<file path="config.mk">
export PLATFORM = ihp-sg13g2
export DESIGN_NAME = divu_engine_flat
export DESIGN_NICKNAME = d
export VERILOG_FILES = /design/src/rtl/divu_if.sv /design/src/rtl/divu_engine.sv /design/src/flat_wrapper.sv
export SDC_FILE = /design/constraint.sdc
export NUM_CORES = 1
export LEC_CHECK = 0
export ABC_AREA = 0
export BUFFER_PORTS_ARGS = -buffer_cell sg13g2_buf_4
export CAP_MARGIN = 40
export CORE_UTILIZATION = 53
export CTS_CLUSTER_DIAMETER = 50
export DETAILED_ROUTE_END_ITERATION = 7
export PLACE_DENSITY = 0.78
export SLEW_MARGIN = 10
export SYNTH_ARGS = -nofsm -noshare
export SYNTH_HDL_FRONTEND = slang
export SYNTH_SLANG_ARGS = --single-unit
</file>
<file path="constraint.sdc">
create_clock -name clk -period 2.13 [get_ports clk]
set_clock_uncertainty 0.2 [all_clocks]
set_input_delay 0 -clock clk [delete_from_list [all_inputs] [get_ports clk]]
set_output_delay 0 -clock clk [all_outputs]
set_load 0.05 [all_outputs]
</file>
<file path="src/rtl/divu_if.sv">
// divu_if: request/response bundle between the ALU and the sequential unsigned
// divider.
//   start       request pulse; the divider samples it only while IDLE or DONE
//   dividend    unsigned dividend, sampled on the accepting edge
//   divisor     unsigned divisor, sampled on the accepting edge
//   busy        high while a division is iterating
//   done        one-cycle pulse when quotient/remainder become valid
//   quotient    registered quotient (Lo)
//   remainder   registered remainder (Hi)
//   div_by_zero registered with the results: that operation's divisor was 0
// The master modport is the ALU side. The slave modport is the divider side.
interface divu_if #(
  parameter int WIDTH = 32
);
  logic             start;
  logic [WIDTH-1:0] dividend;
  logic [WIDTH-1:0] divisor;
  logic             busy;
  logic             done;
  logic [WIDTH-1:0] quotient;
  logic [WIDTH-1:0] remainder;
  logic             div_by_zero;

  modport master (
    output start, dividend, divisor,
    input  busy, done, quotient, remainder, div_by_zero
  );

  modport slave (
    input  start, dividend, divisor,
    output busy, done, quotient, remainder, div_by_zero
  );
endinterface

</file>
<file path="src/rtl/divu_engine.sv">
// divu_engine: sequential restoring unsigned divider (DIVU responder).
// Each clock performs one shift-subtract step. A division of WIDTH-bit operands
// takes WIDTH steps. The results are registered. After that the engine produces
// a one-cycle done pulse and holds the results until the next completion.
// Ports:
//   clk    rising-edge clock
//   reset  asynchronous active-low reset
//   bus    divu_if.slave: start/dividend/divisor in;
//          busy/done/quotient/remainder/div_by_zero out
module divu_engine #(
  parameter int WIDTH = 32,
  parameter int CNT_W = 6
) (
  input  logic  clk,
  input  logic  reset,
  divu_if.slave bus
);

  typedef enum logic [1:0] {
    IDLE = 2'd0,
    RUN  = 2'd1,
    DONE = 2'd2
  } state_t;

  state_t state_reg, state_next;
  logic   accept;
  logic   last_step;

  // Partial remainder. The restoring algorithm keeps R < D after every step,
  // so the top bit of the (WIDTH+1)-bit remainder is always zero between steps.
  // Only WIDTH bits are stored. The extra bit exists in the trial subtraction.
  logic [WIDTH-1:0] r_reg;
  logic [WIDTH-1:0] q_reg;
  logic [WIDTH-1:0] d_reg;
  logic             z_reg;
  logic [CNT_W-1:0] count_reg;

  logic [WIDTH-1:0] quotient_reg;
  logic [WIDTH-1:0] remainder_reg;
  logic             div_by_zero_reg;

  logic [WIDTH:0]   shifted;
  logic [WIDTH:0]   trial;
  logic [WIDTH-1:0] r_step;
  logic [WIDTH-1:0] q_step;

  // ---------------- FSM: state register ----------------
  always_ff @(posedge clk or negedge reset) begin
    if (!reset) state_reg <= IDLE;
    else        state_reg <= state_next;
  end

  assign last_step = (count_reg == CNT_W'(WIDTH - 1));

  // ---------------- FSM: next-state logic ----------------
  // start is only looked at in IDLE/DONE. A request (or X) during RUN has no effect.
  always_comb begin
    state_next = state_reg;
    accept     = 1'b0;
    case (state_reg)
      IDLE, DONE: begin
        if (bus.start) begin
          accept     = 1'b1;
          state_next = RUN;
        end else begin
          state_next = IDLE;
        end
      end
      RUN: begin
        if (last_step) state_next = DONE;
      end
      default: state_next = IDLE;
    endcase
  end

  // ---------------- FSM: outputs ----------------
  always_comb begin
    bus.busy = 1'b0;
    bus.done = 1'b0;
    case (state_reg)
      RUN:     bus.busy = 1'b1;
      DONE:    bus.done = 1'b1;
      default: ;
    endcase
  end

  // ---------------- one restoring step ----------------
  always_comb begin
    shifted = {r_reg, q_reg[WIDTH-1]};
    trial   = shifted - {1'b0, d_reg};
    if (!trial[WIDTH]) begin
      r_step = trial[WIDTH-1:0];
      q_step = {q_reg[WIDTH-2:0], 1'b1};
    end else begin
      r_step = shifted[WIDTH-1:0];
      q_step = {q_reg[WIDTH-2:0], 1'b0};
    end
  end

  // ---------------- datapath ----------------
  always_ff @(posedge clk or negedge reset) begin
    if (!reset) begin
      r_reg           <= '0;
      q_reg           <= '0;
      d_reg           <= '0;
      z_reg           <= 1'b0;
      count_reg       <= '0;
      quotient_reg    <= '0;
      remainder_reg   <= '0;
      div_by_zero_reg <= 1'b0;
    end else if (accept) begin
      r_reg     <= '0;
      q_reg     <= bus.dividend;
      d_reg     <= bus.divisor;
      z_reg     <= (bus.divisor == '0);
      count_reg <= '0;
    end else if (state_reg == RUN) begin
      r_reg     <= r_step;
      q_reg     <= q_step;
      count_reg <= count_reg + CNT_W'(1);
      // The final step writes straight into the result registers, so
      // results are valid in the same cycle that done is asserted.
      if (last_step) begin
        quotient_reg    <= q_step;
        remainder_reg   <= r_step;
        div_by_zero_reg <= z_reg;
      end
    end
  end

  assign bus.quotient    = quotient_reg;
  assign bus.remainder   = remainder_reg;
  assign bus.div_by_zero = div_by_zero_reg;

endmodule

</file>
<file path="src/flat_wrapper.sv">
// flat-port wrapper written by rule: the top's interface ports become plain ports
module divu_engine_flat 
#(
  parameter int WIDTH = 32,
  parameter int CNT_W = 6
)
  (clk, reset, bus_start, bus_dividend, bus_divisor, bus_busy, bus_done, bus_quotient, bus_remainder, bus_div_by_zero);
  divu_if #(.WIDTH(WIDTH)) bus_i ();
  input  logic clk;
  input  logic reset;
  input wire logic [$bits(bus_i.start)-1:0] bus_start;
  input wire logic [$bits(bus_i.dividend)-1:0] bus_dividend;
  input wire logic [$bits(bus_i.divisor)-1:0] bus_divisor;
  output wire logic [$bits(bus_i.busy)-1:0] bus_busy;
  output wire logic [$bits(bus_i.done)-1:0] bus_done;
  output wire logic [$bits(bus_i.quotient)-1:0] bus_quotient;
  output wire logic [$bits(bus_i.remainder)-1:0] bus_remainder;
  output wire logic [$bits(bus_i.div_by_zero)-1:0] bus_div_by_zero;
  assign bus_i.start = bus_start;
  assign bus_i.dividend = bus_dividend;
  assign bus_i.divisor = bus_divisor;
  assign bus_busy = bus_i.busy;
  assign bus_done = bus_i.done;
  assign bus_quotient = bus_i.quotient;
  assign bus_remainder = bus_i.remainder;
  assign bus_div_by_zero = bus_i.div_by_zero;
  divu_engine #(.WIDTH(WIDTH), .CNT_W(CNT_W)) u_core (.clk(clk), .reset(reset), .bus(bus_i));
endmodule
</file>
==> results of run 1 <==
==> per-layer routing <==
layer | wire length (um) | global-route usage
Metal2 | 25300 | 0.358
Metal3 | 19400 | 0.184
Metal4 | 4980 | 0.0171
Metal5 | 125 | 0
==> cell families (layout without fill, tap and decap cells) <==
group,after synthesis,count (layout),share of synthesized area
XOR/XNOR,42,42,0.0337
AO/OA/AOI/OAI,215,215,0.120
flip-flops,170,170,0.460
AND/OR/NAND/NOR,520,520,0.264
buffers and inverters,143,668,0.0730
multiplexers,49,49,0.0491
==> timing repair <==
item                                   4_1_cts  5_1_grt
setup buffers                               62       16
hold buffers                               119        2
endpoints found under the hold margin      104        2
setup endpoints to repair                   66       81
resized for setup                           48       28
pin swaps                                   41       35
==> area by class of cell <==
type,count,share of cell area
flip-flops and latches,170,0.329
inverters,38,0.00844
clock buffers,49,0.0593
repair buffers,571,0.265
clock inverters,10,0.00214
multi-input cells,826,0.336
==> through the flow <==
stage               cell area [um2]  total power [mW]  cells
floorplan                     18100              13.9   1139
global placement              20900              15.9   1428
detailed placement            20900              16.2   1429
CTS                           25100              21.1   1658
global route                  25400              23.6   1664
finish                        25400              22.4   1664
==> synthesized netlist by cell type, drive strengths merged (22+ instances only) <==
cell	count
a21oi	37
inv	38
dfrbpq	170
nor2b	30
mux2	49
and2	44
or4	50
buf	105
nor3	22
nand2b	30
nand3	66
nor2	48
a22oi	41
o21ai	105
nand2	169
xnor2	31
==> report_power, final <==
part | internal, mW | total [mW] | switching [mW]
Clock | 2.24 | 3.35 | 1.11
Combinational | 5.68 | 11.9 | 6.24
Sequential | 6.40 | 7.17 | 0.763
Total | 14.3 | 22.4 | 8.12
==> final timing paths <==
| path | endpoint |
|---|---|
| worst max register to register | u_core.bus.remainder[19]$_DFFE_PN0P_ |
| min in group asynchronous | u_core.r_reg[1]$_DFFE_PN0P_ |
| worst min register to register | u_core.bus.quotient[0]$_DFFE_PN0P_ |
| worst min-delay path | u_core.d_reg[14]$_DFFE_PN0P_ |
| worst max-delay path | u_core.bus.remainder[19]$_DFFE_PN0P_ |
| max in group asynchronous | u_core.bus.quotient[10]$_DFFE_PN0P_ |
==> worst max-delay path: stages (launching register included) <==
cell and delay [ns]:
dfrbpq_2 0.18, nor2b_2 0.09, a221oi_1 0.22, a221oi_1 0.14
buf_1 0.11, or3_1 0.18, a21o_1 0.15, nor3_2 0.12
o21ai_1 0.11, a22oi_1 0.15, xnor2_1 0.24, buf_2 0.17
buf_8 0.10, buf_16 0.07, a221oi_1 0.07, o21ai_1 0.13
==> results.cfg, run 1 <==
[critical_path]
cp.required_ns = 2.15
endpoint_kind = flip-flop
rrSetupSlack_ns = -0.43
cp-start-kind = flip-flop
ff2ff_path_depth = 15
path_class = reg2reg
timing.rr.start = u_core.r_reg[3]$_DFFE_PN0P_
cp_max_fo = 7
worstPathArrival_ns = 2.58
startpoint = u_core.r_reg[3]$_DFFE_PN0P_

[placement]
hpwl_mm = 31.4
place_ws_ns = -0.377
globalplace.congestion = 0.526
port_buffers = 133

[floorplan]
die_area_um2 = 48300
fp-row-count = 48
die_y_um = 220
ios = 134
nWellTaps = 0
core_um2 = 33400
initial_core_util = 0.541
die_w_um = 220

[timing]
drv_fanout = 1
finalCriticalPeriod_ns = 2.56
rsz0062_at_grt = yes
slew_headroom = 0.848
timing.fmax_mhz = 391
timing.final.ws_setup_ns = -0.427
period_share = 1.20
timing.setup.tns_ns = -22.40
finalHoldViolCount = 0
setup_viol = 66
hold_ws_ns = 0.0194
tightest_slew_ns = 0.382
drv_slew = 0

[cells_and_area]
finalNetCount = 1723
multiInputGateArea_um2 = 8530
layout-drive-gt1-share = 0.158
ff_latch_area_um2 = 8340
fill_cells = 1271
final_common_cell = buf_1
layout_common_cells = buf_1 (268), nand2_1 (168), dfrbpq_1 (163)
syn_to_final_growth_pct = 40.2
insertedDiodeCount = 0
final_core_util = 0.759

[drt]
post_drt_via_cell_ratio = 6.61
post_drt_wl_per_cell_um = 29.9
wirelength_mm = 49.8
dr.pass1.iters = 6
vias = 11000
ant_nets = 0
drc = 0
drt_iter0_drc = 1054

[grt]
grt_max_degree = 17
grt_pass1_vias = 10649
grt-ovfl-total = 0
track_usage = 0.135
grt_pass1_wl_mm = 76.0
antenna_found_initial = 0

[yosys]
syn_area_per_cell_um2 = 15.9
synth_area_leader_cell = dfrbpq_1
synth-seq-area-share = 0.460
synth_cell_type_count = 35
syn-num-nets = 1206
synthTopCellsByArea = dfrbpq_1 (46%), nand2_1 (6.8%), o21ai_1 (5.3%)
postSynthCellCount = 1139
synth-seq-cells = 170
yosysWarnings = 1
synth_top_area_share = 0.460
synth_area_um2 = 18100
synth_ff_type = dfrbpq_1

[outcome]
violations = fanout limit, setup timing
status = complete, but fails checks

[clock_network]
cts_inserted_buffers = 49
cts_root_buf = buf_8
clk_pin_slew_ns = 0.03
cts_tree = done
htreeDepth = 5
clockBufferDepth = 3
cts.sinks = 170
clk_latency_ns = 0.37

[pwr]
ir_drop_mv = 20.1
p_leak_nw = 764
powerDensity_nw_per_um2 = 884

[run]
cap_violations = 0

[hold_path]
hold_path_depth = 3
min_path_type = in2reg
min_from = bus_divisor[14]
Power figures use the tool's default switching activity.
==> inputs of run 2 (changes only) <==
- SLEW_MARGIN: 10 -> unset
- clock period: 2.13 -> 2.05 ns (I/O delays scaled with it)
==> results.cfg, run 2 (synthesized netlist as in run 1, its figures left out) <==
[critical_path]
worstReg2RegEnd = u_core.r_reg[23]$_DFFE_PN0P_
worstPathArrival_ns = 2.40
rrSetupSlack_ns = -0.31
timing.rr.start = u_core.d_reg[1]$_DFFE_PN0P_
path_class = reg2reg
cp.required_ns = 2.09
cp_max_fo = 6
ff2ff_path_depth = 14
endpoint_kind = flip-flop
cp-start-kind = flip-flop

[pwr]
total_power_mw = 23.4
powerDensity_nw_per_um2 = 918
power.internal_mw = 15.1
p_leak_nw = 756
p_sw_mw = 8.35
p_clk_frac = 0.148
ir_drop_mv = 22.2
pwr-share-comb = 0.536
seqPwrFrac = 0.316
switching_share = 0.356

[timing]
drv_slew = 0
rsz0062_at_grt = yes
setup_viol = 66
slew_headroom = 0.825
tightest_slew_ns = 0.438
finalCriticalPeriod_ns = 2.36
drv_fanout = 1
timing.final.ws_setup_ns = -0.314
timing.fmax_mhz = 423
finalHoldViolCount = 0
period_share = 1.15
timing.setup.tns_ns = -16.67

[drt]
drt_iter0_drc = 907
vias = 10827
ant_nets = 0
wirelength_mm = 47.9
post_drt_wl_per_cell_um = 28.6
drc = 0
post_drt_via_cell_ratio = 6.47
dr.pass1.iters = 4

[floorplan]
die_area_um2 = 48300
ios = 134
die_y_um = 220
core_um2 = 33400
nWellTaps = 0
fp-row-count = 48
die_w_um = 220
initial_core_util = 0.541

[cells_and_area]
fill_cells = 1281
final_common_cell = buf_1
finalNetCount = 1732
syn_to_final_growth_pct = 40.9
layout_common_cells = buf_1 (274), nand2_1 (169), dfrbpq_1 (161)
multiInputGateArea_um2 = 8520
final_core_util = 0.763
layout-drive-gt1-share = 0.158
stdcell_area_um2 = 25500
insertedDiodeCount = 0
ff_latch_area_um2 = 8340

[placement]
placed_cell_area_um2 = 21300
globalplace.congestion = 0.535
hpwl_mm = 31.8
port_buffers = 133
place_ws_ns = -0.280

[clock_network]
cts_inserted_buffers = 49
clk_latency_ns = 0.37
cts_tree = done
cts_root_buf = buf_8
cts.sinks = 170
clockBufferDepth = 3
htreeDepth = 5
clk_pin_slew_ns = 0.03

[run]
cap_violations = 0

[outcome]
violations = fanout limit, setup timing
status = complete, but fails checks

[hold_path]
hold_path_depth = 4
min_path_type = in2reg
min_from = bus_dividend[11]
holdPathEnd = u_core.q_reg[11]$_DFFE_PN0P_

[grt]
grt_max_degree = 17
grt_pass1_vias = 10338
grt_pass1_wl_mm = 73.2
antenna_found_initial = 0
grt-ovfl-total = 0
track_usage = 0.129
[run 2: timing repair]
| action | in CTS | in global routing |
|---|---|---|
| hold endpoints to repair | 107 | 3 |
| resized for setup | 25 | 36 |
| gates cloned | 0 | 0 |
| pin swaps | 28 | 39 |
| hold buffers | 117 | 3 |
| setup buffers | 18 | 19 |
| endpoints found under the setup margin | 66 | 66 |
[run 2: how the worst max path moves through the flow]
| stage | slack, ns | cells past startpoint | from | to |
|---|---|---|---|---|
| after floorplan | -0.13 | 16 | u_core.r_reg[3]$_DFFE_PN0P_ | u_core.r_reg[17]$_DFFE_PN0P_ |
| after global placement | -0.22 | 13 | u_core.r_reg[3]$_DFFE_PN0P_ | u_core.bus.remainder[27]$_DFFE_PN0P_ |
| after detailed placement | -0.28 | 13 | u_core.r_reg[3]$_DFFE_PN0P_ | u_core.r_reg[23]$_DFFE_PN0P_ |
| after CTS | -0.24 | 14 | u_core.r_reg[3]$_DFFE_PN0P_ | u_core.bus.remainder[22]$_DFFE_PN0P_ |
| after global routing | -0.43 | 15 | u_core.r_reg[1]$_DFFE_PN0P_ | u_core.bus.remainder[24]$_DFFE_PN0P_ |
| final | -0.31 | 14 | u_core.d_reg[1]$_DFFE_PN0P_ | u_core.r_reg[23]$_DFFE_PN0P_ |
[run 2: metrics by stage]
step | instances | hold slack, ns
finish | 1673 | 0.0119
global route | 1673 | -0.000330
CTS | 1656 | 0.000225
detailed placement | 1464 | -0.0332
global placement | 1464 | -0.0339
floorplan | 1139 | -0.104
[run 2: power by group through the flow]
stage	registers [mW]	logic (mW)	clock network, mW
after global routing	7.51	13.4	3.62
final	7.40	12.6	3.47
after detailed placement	7.36	10.0	0
after CTS	7.34	11.1	3.45
after global placement	7.33	9.72	0
after floorplan	7.70	6.74	0
[run 2: cell type report]
cell class / instances / area share
multi-input combinational: 826 / 0.334
sequential: 170 / 0.327
timing repair buffer: 580 / 0.269
clock buffer: 49 / 0.0590
inverter: 38 / 0.00832
clock inverter: 10 / 0.00213
[run 2: worst max-delay path, cell delays in order, from the launching register on]
cell      delay, ns
dfrbpq_1       0.18
inv_2          0.04
buf_1          0.08
o21ai_1        0.13
a221oi_1       0.13
or3_1          0.21
a21o_1         0.14
nor3_2         0.16
o21ai_1        0.11
a22oi_1        0.15
buf_2          0.13
xnor2_1        0.18
buf_2          0.17
a21o_1         0.12
nand3_1        0.09
[run 2: per-layer routing]
layer	global-route usage	routed length [um]	vias to the layer above
Metal2	0.338	24900	5032
Metal1	-	-	5174
Metal3	0.181	18600	611
Metal5	0	61	-
Metal4	0.0175	4340	10
==> inputs of run 3 (changes only) <==
- RECOVER_POWER: unset -> 50
==> results.cfg, run 3 (synthesized netlist as in run 1, its figures left out) <==
[cells_and_area]
syn_to_final_growth_pct = 38.3
layout_common_cells = buf_1 (342), nand2_1 (169), dfrbpq_1 (161)
final_common_cell = buf_1
insertedDiodeCount = 0
fill_cells = 1335
ff_latch_area_um2 = 8340
layout-drive-gt1-share = 0.118
multiInputGateArea_um2 = 8520
final_core_util = 0.748
fin_cells = 1673
finalNetCount = 1732
stdcell_area_um2 = 25000

[placement]
port_buffers = 133
placed_cell_area_um2 = 21300
globalplace.congestion = 0.535
place_inst = 1464
place_ws_ns = -0.280
hpwl_mm = 31.8

[timing]
rsz0062_at_grt = yes
slew_headroom = 0.823
timing.fmax_mhz = 425
tightest_slew_ns = 0.445
period_share = 1.15
timing.setup.tns_ns = -16.80
drv_slew = 0
finalHoldViolCount = 0
drv_fanout = 1
hold_ws_ns = 0.0122
finalCriticalPeriod_ns = 2.36
timing.final.ws_setup_ns = -0.305
setup_viol = 66

[grt]
grt_pass1_wl_mm = 73.2
grt-ovfl-total = 0
grt_max_degree = 17
antenna_found_initial = 0
grt_pass1_vias = 10338
track_usage = 0.129

[pwr]
powerDensity_nw_per_um2 = 926
ir_drop_mv = 22.2
total_power_mw = 23.2
p_leak_nw = 766

[drt]
drc = 0
wl_metal3_mm = 18.7
ant_nets = 0
vias = 10833
metal4_wirelength_mm = 3.92
wirelength_mm = 48.1
wl_metal2_mm = 25.4
post_drt_wl_per_cell_um = 28.7
dr.pass1.iters = 5
post_drt_via_cell_ratio = 6.48
drt_iter0_drc = 887

[outcome]
status = complete, but fails checks
violations = fanout limit, setup timing

[clock_network]
cts_inserted_buffers = 49
cts_root_buf = buf_8
clk_latency_ns = 0.37
clk_pin_slew_ns = 0.03
cts.sinks = 170
cts_tree = done
htreeDepth = 5
clockBufferDepth = 3

[run]
cap_violations = 0

[critical_path]
cp-start-kind = flip-flop
worstPathArrival_ns = 2.40
cp_max_fo = 6
cp_top_family = compound AO/OA/AOI/OAI gates
crit_path_top_delay_cell = or3_1
worst-path-buf-inv = 4
path_class = reg2reg
cp_cell_sequence = inv_2 > buf_1 > o21ai_1 > a221oi_1 > or3_1 > a21o_1 > nor3_2 > o21ai_1 > a22oi_1 > buf_2 > xnor2_1 > buf_2 > a21o_1 > nand3_1
max_stage_delay_ns = 0.20
endpoint_kind = flip-flop
cp.required_ns = 2.09

[floorplan]
core_um2 = 33400
nWellTaps = 0
die_w_um = 220
die_area_um2 = 48300
fp-row-count = 48
die_y_um = 220
initial_core_util = 0.541
ios = 134

[hold_path]
min_path_type = in2reg
run 3: power breakdown:
part           total [mW]  internal [mW]  switching, mW
Sequential           7.38           6.66          0.724
Combinational        12.3           5.84           6.48
Clock                3.47           2.33           1.14
Total                23.2           14.8           8.35
run 3: worst paths after layout:
path / start / end / slack [ns] / cells after the start
min in group asynchronous: reset / u_core.r_reg[4]$_DFFE_PN0P_ / 0.35 / 3
max in group asynchronous: reset / u_core.bus.remainder[14]$_DFFE_PN0P_ / 0.63 / 5
min reg2reg: u_core.bus.remainder[6]$_DFFE_PN0P_ / u_core.bus.remainder[6]$_DFFE_PN0P_ / 0.09 / 2
max: u_core.d_reg[1]$_DFFE_PN0P_ / u_core.r_reg[23]$_DFFE_PN0P_ / -0.31 / 14
min: bus_dividend[11] / u_core.q_reg[11]$_DFFE_PN0P_ / 0.01 / 4
max reg2reg: u_core.d_reg[1]$_DFFE_PN0P_ / u_core.r_reg[23]$_DFFE_PN0P_ / -0.31 / 14
run 3: final cells by class:
type | count | share of cell area
repair buffers | 580 | 0.255
clock buffers | 49 | 0.0601
multi-input cells | 826 | 0.341
flip-flops and latches | 170 | 0.334
inverters | 38 | 0.00848
clock inverters | 10 | 0.00218
run 3: what timing repair did:
action                                  4_1_cts  5_1_grt
pin swaps                                    28       39
resized for setup                            25       36
setup buffers                                18       19
hold buffers                                117        3
hold endpoints to repair                    107        3
endpoints found under the setup margin       66       66
run 3: tightest hold or removal path: stages:
cell           delay (ns)
dlygate4sd3_1        0.35
buf_4                0.09
a22oi_1              0.05
nand2_1              0.04
run 3: layer usage:
metal / global-route usage / part of all wire
Metal5: 0 / 0.00094
Metal2: 0.338 / 0.53
Metal3: 0.181 / 0.39
Metal4: 0.0175 / 0.082
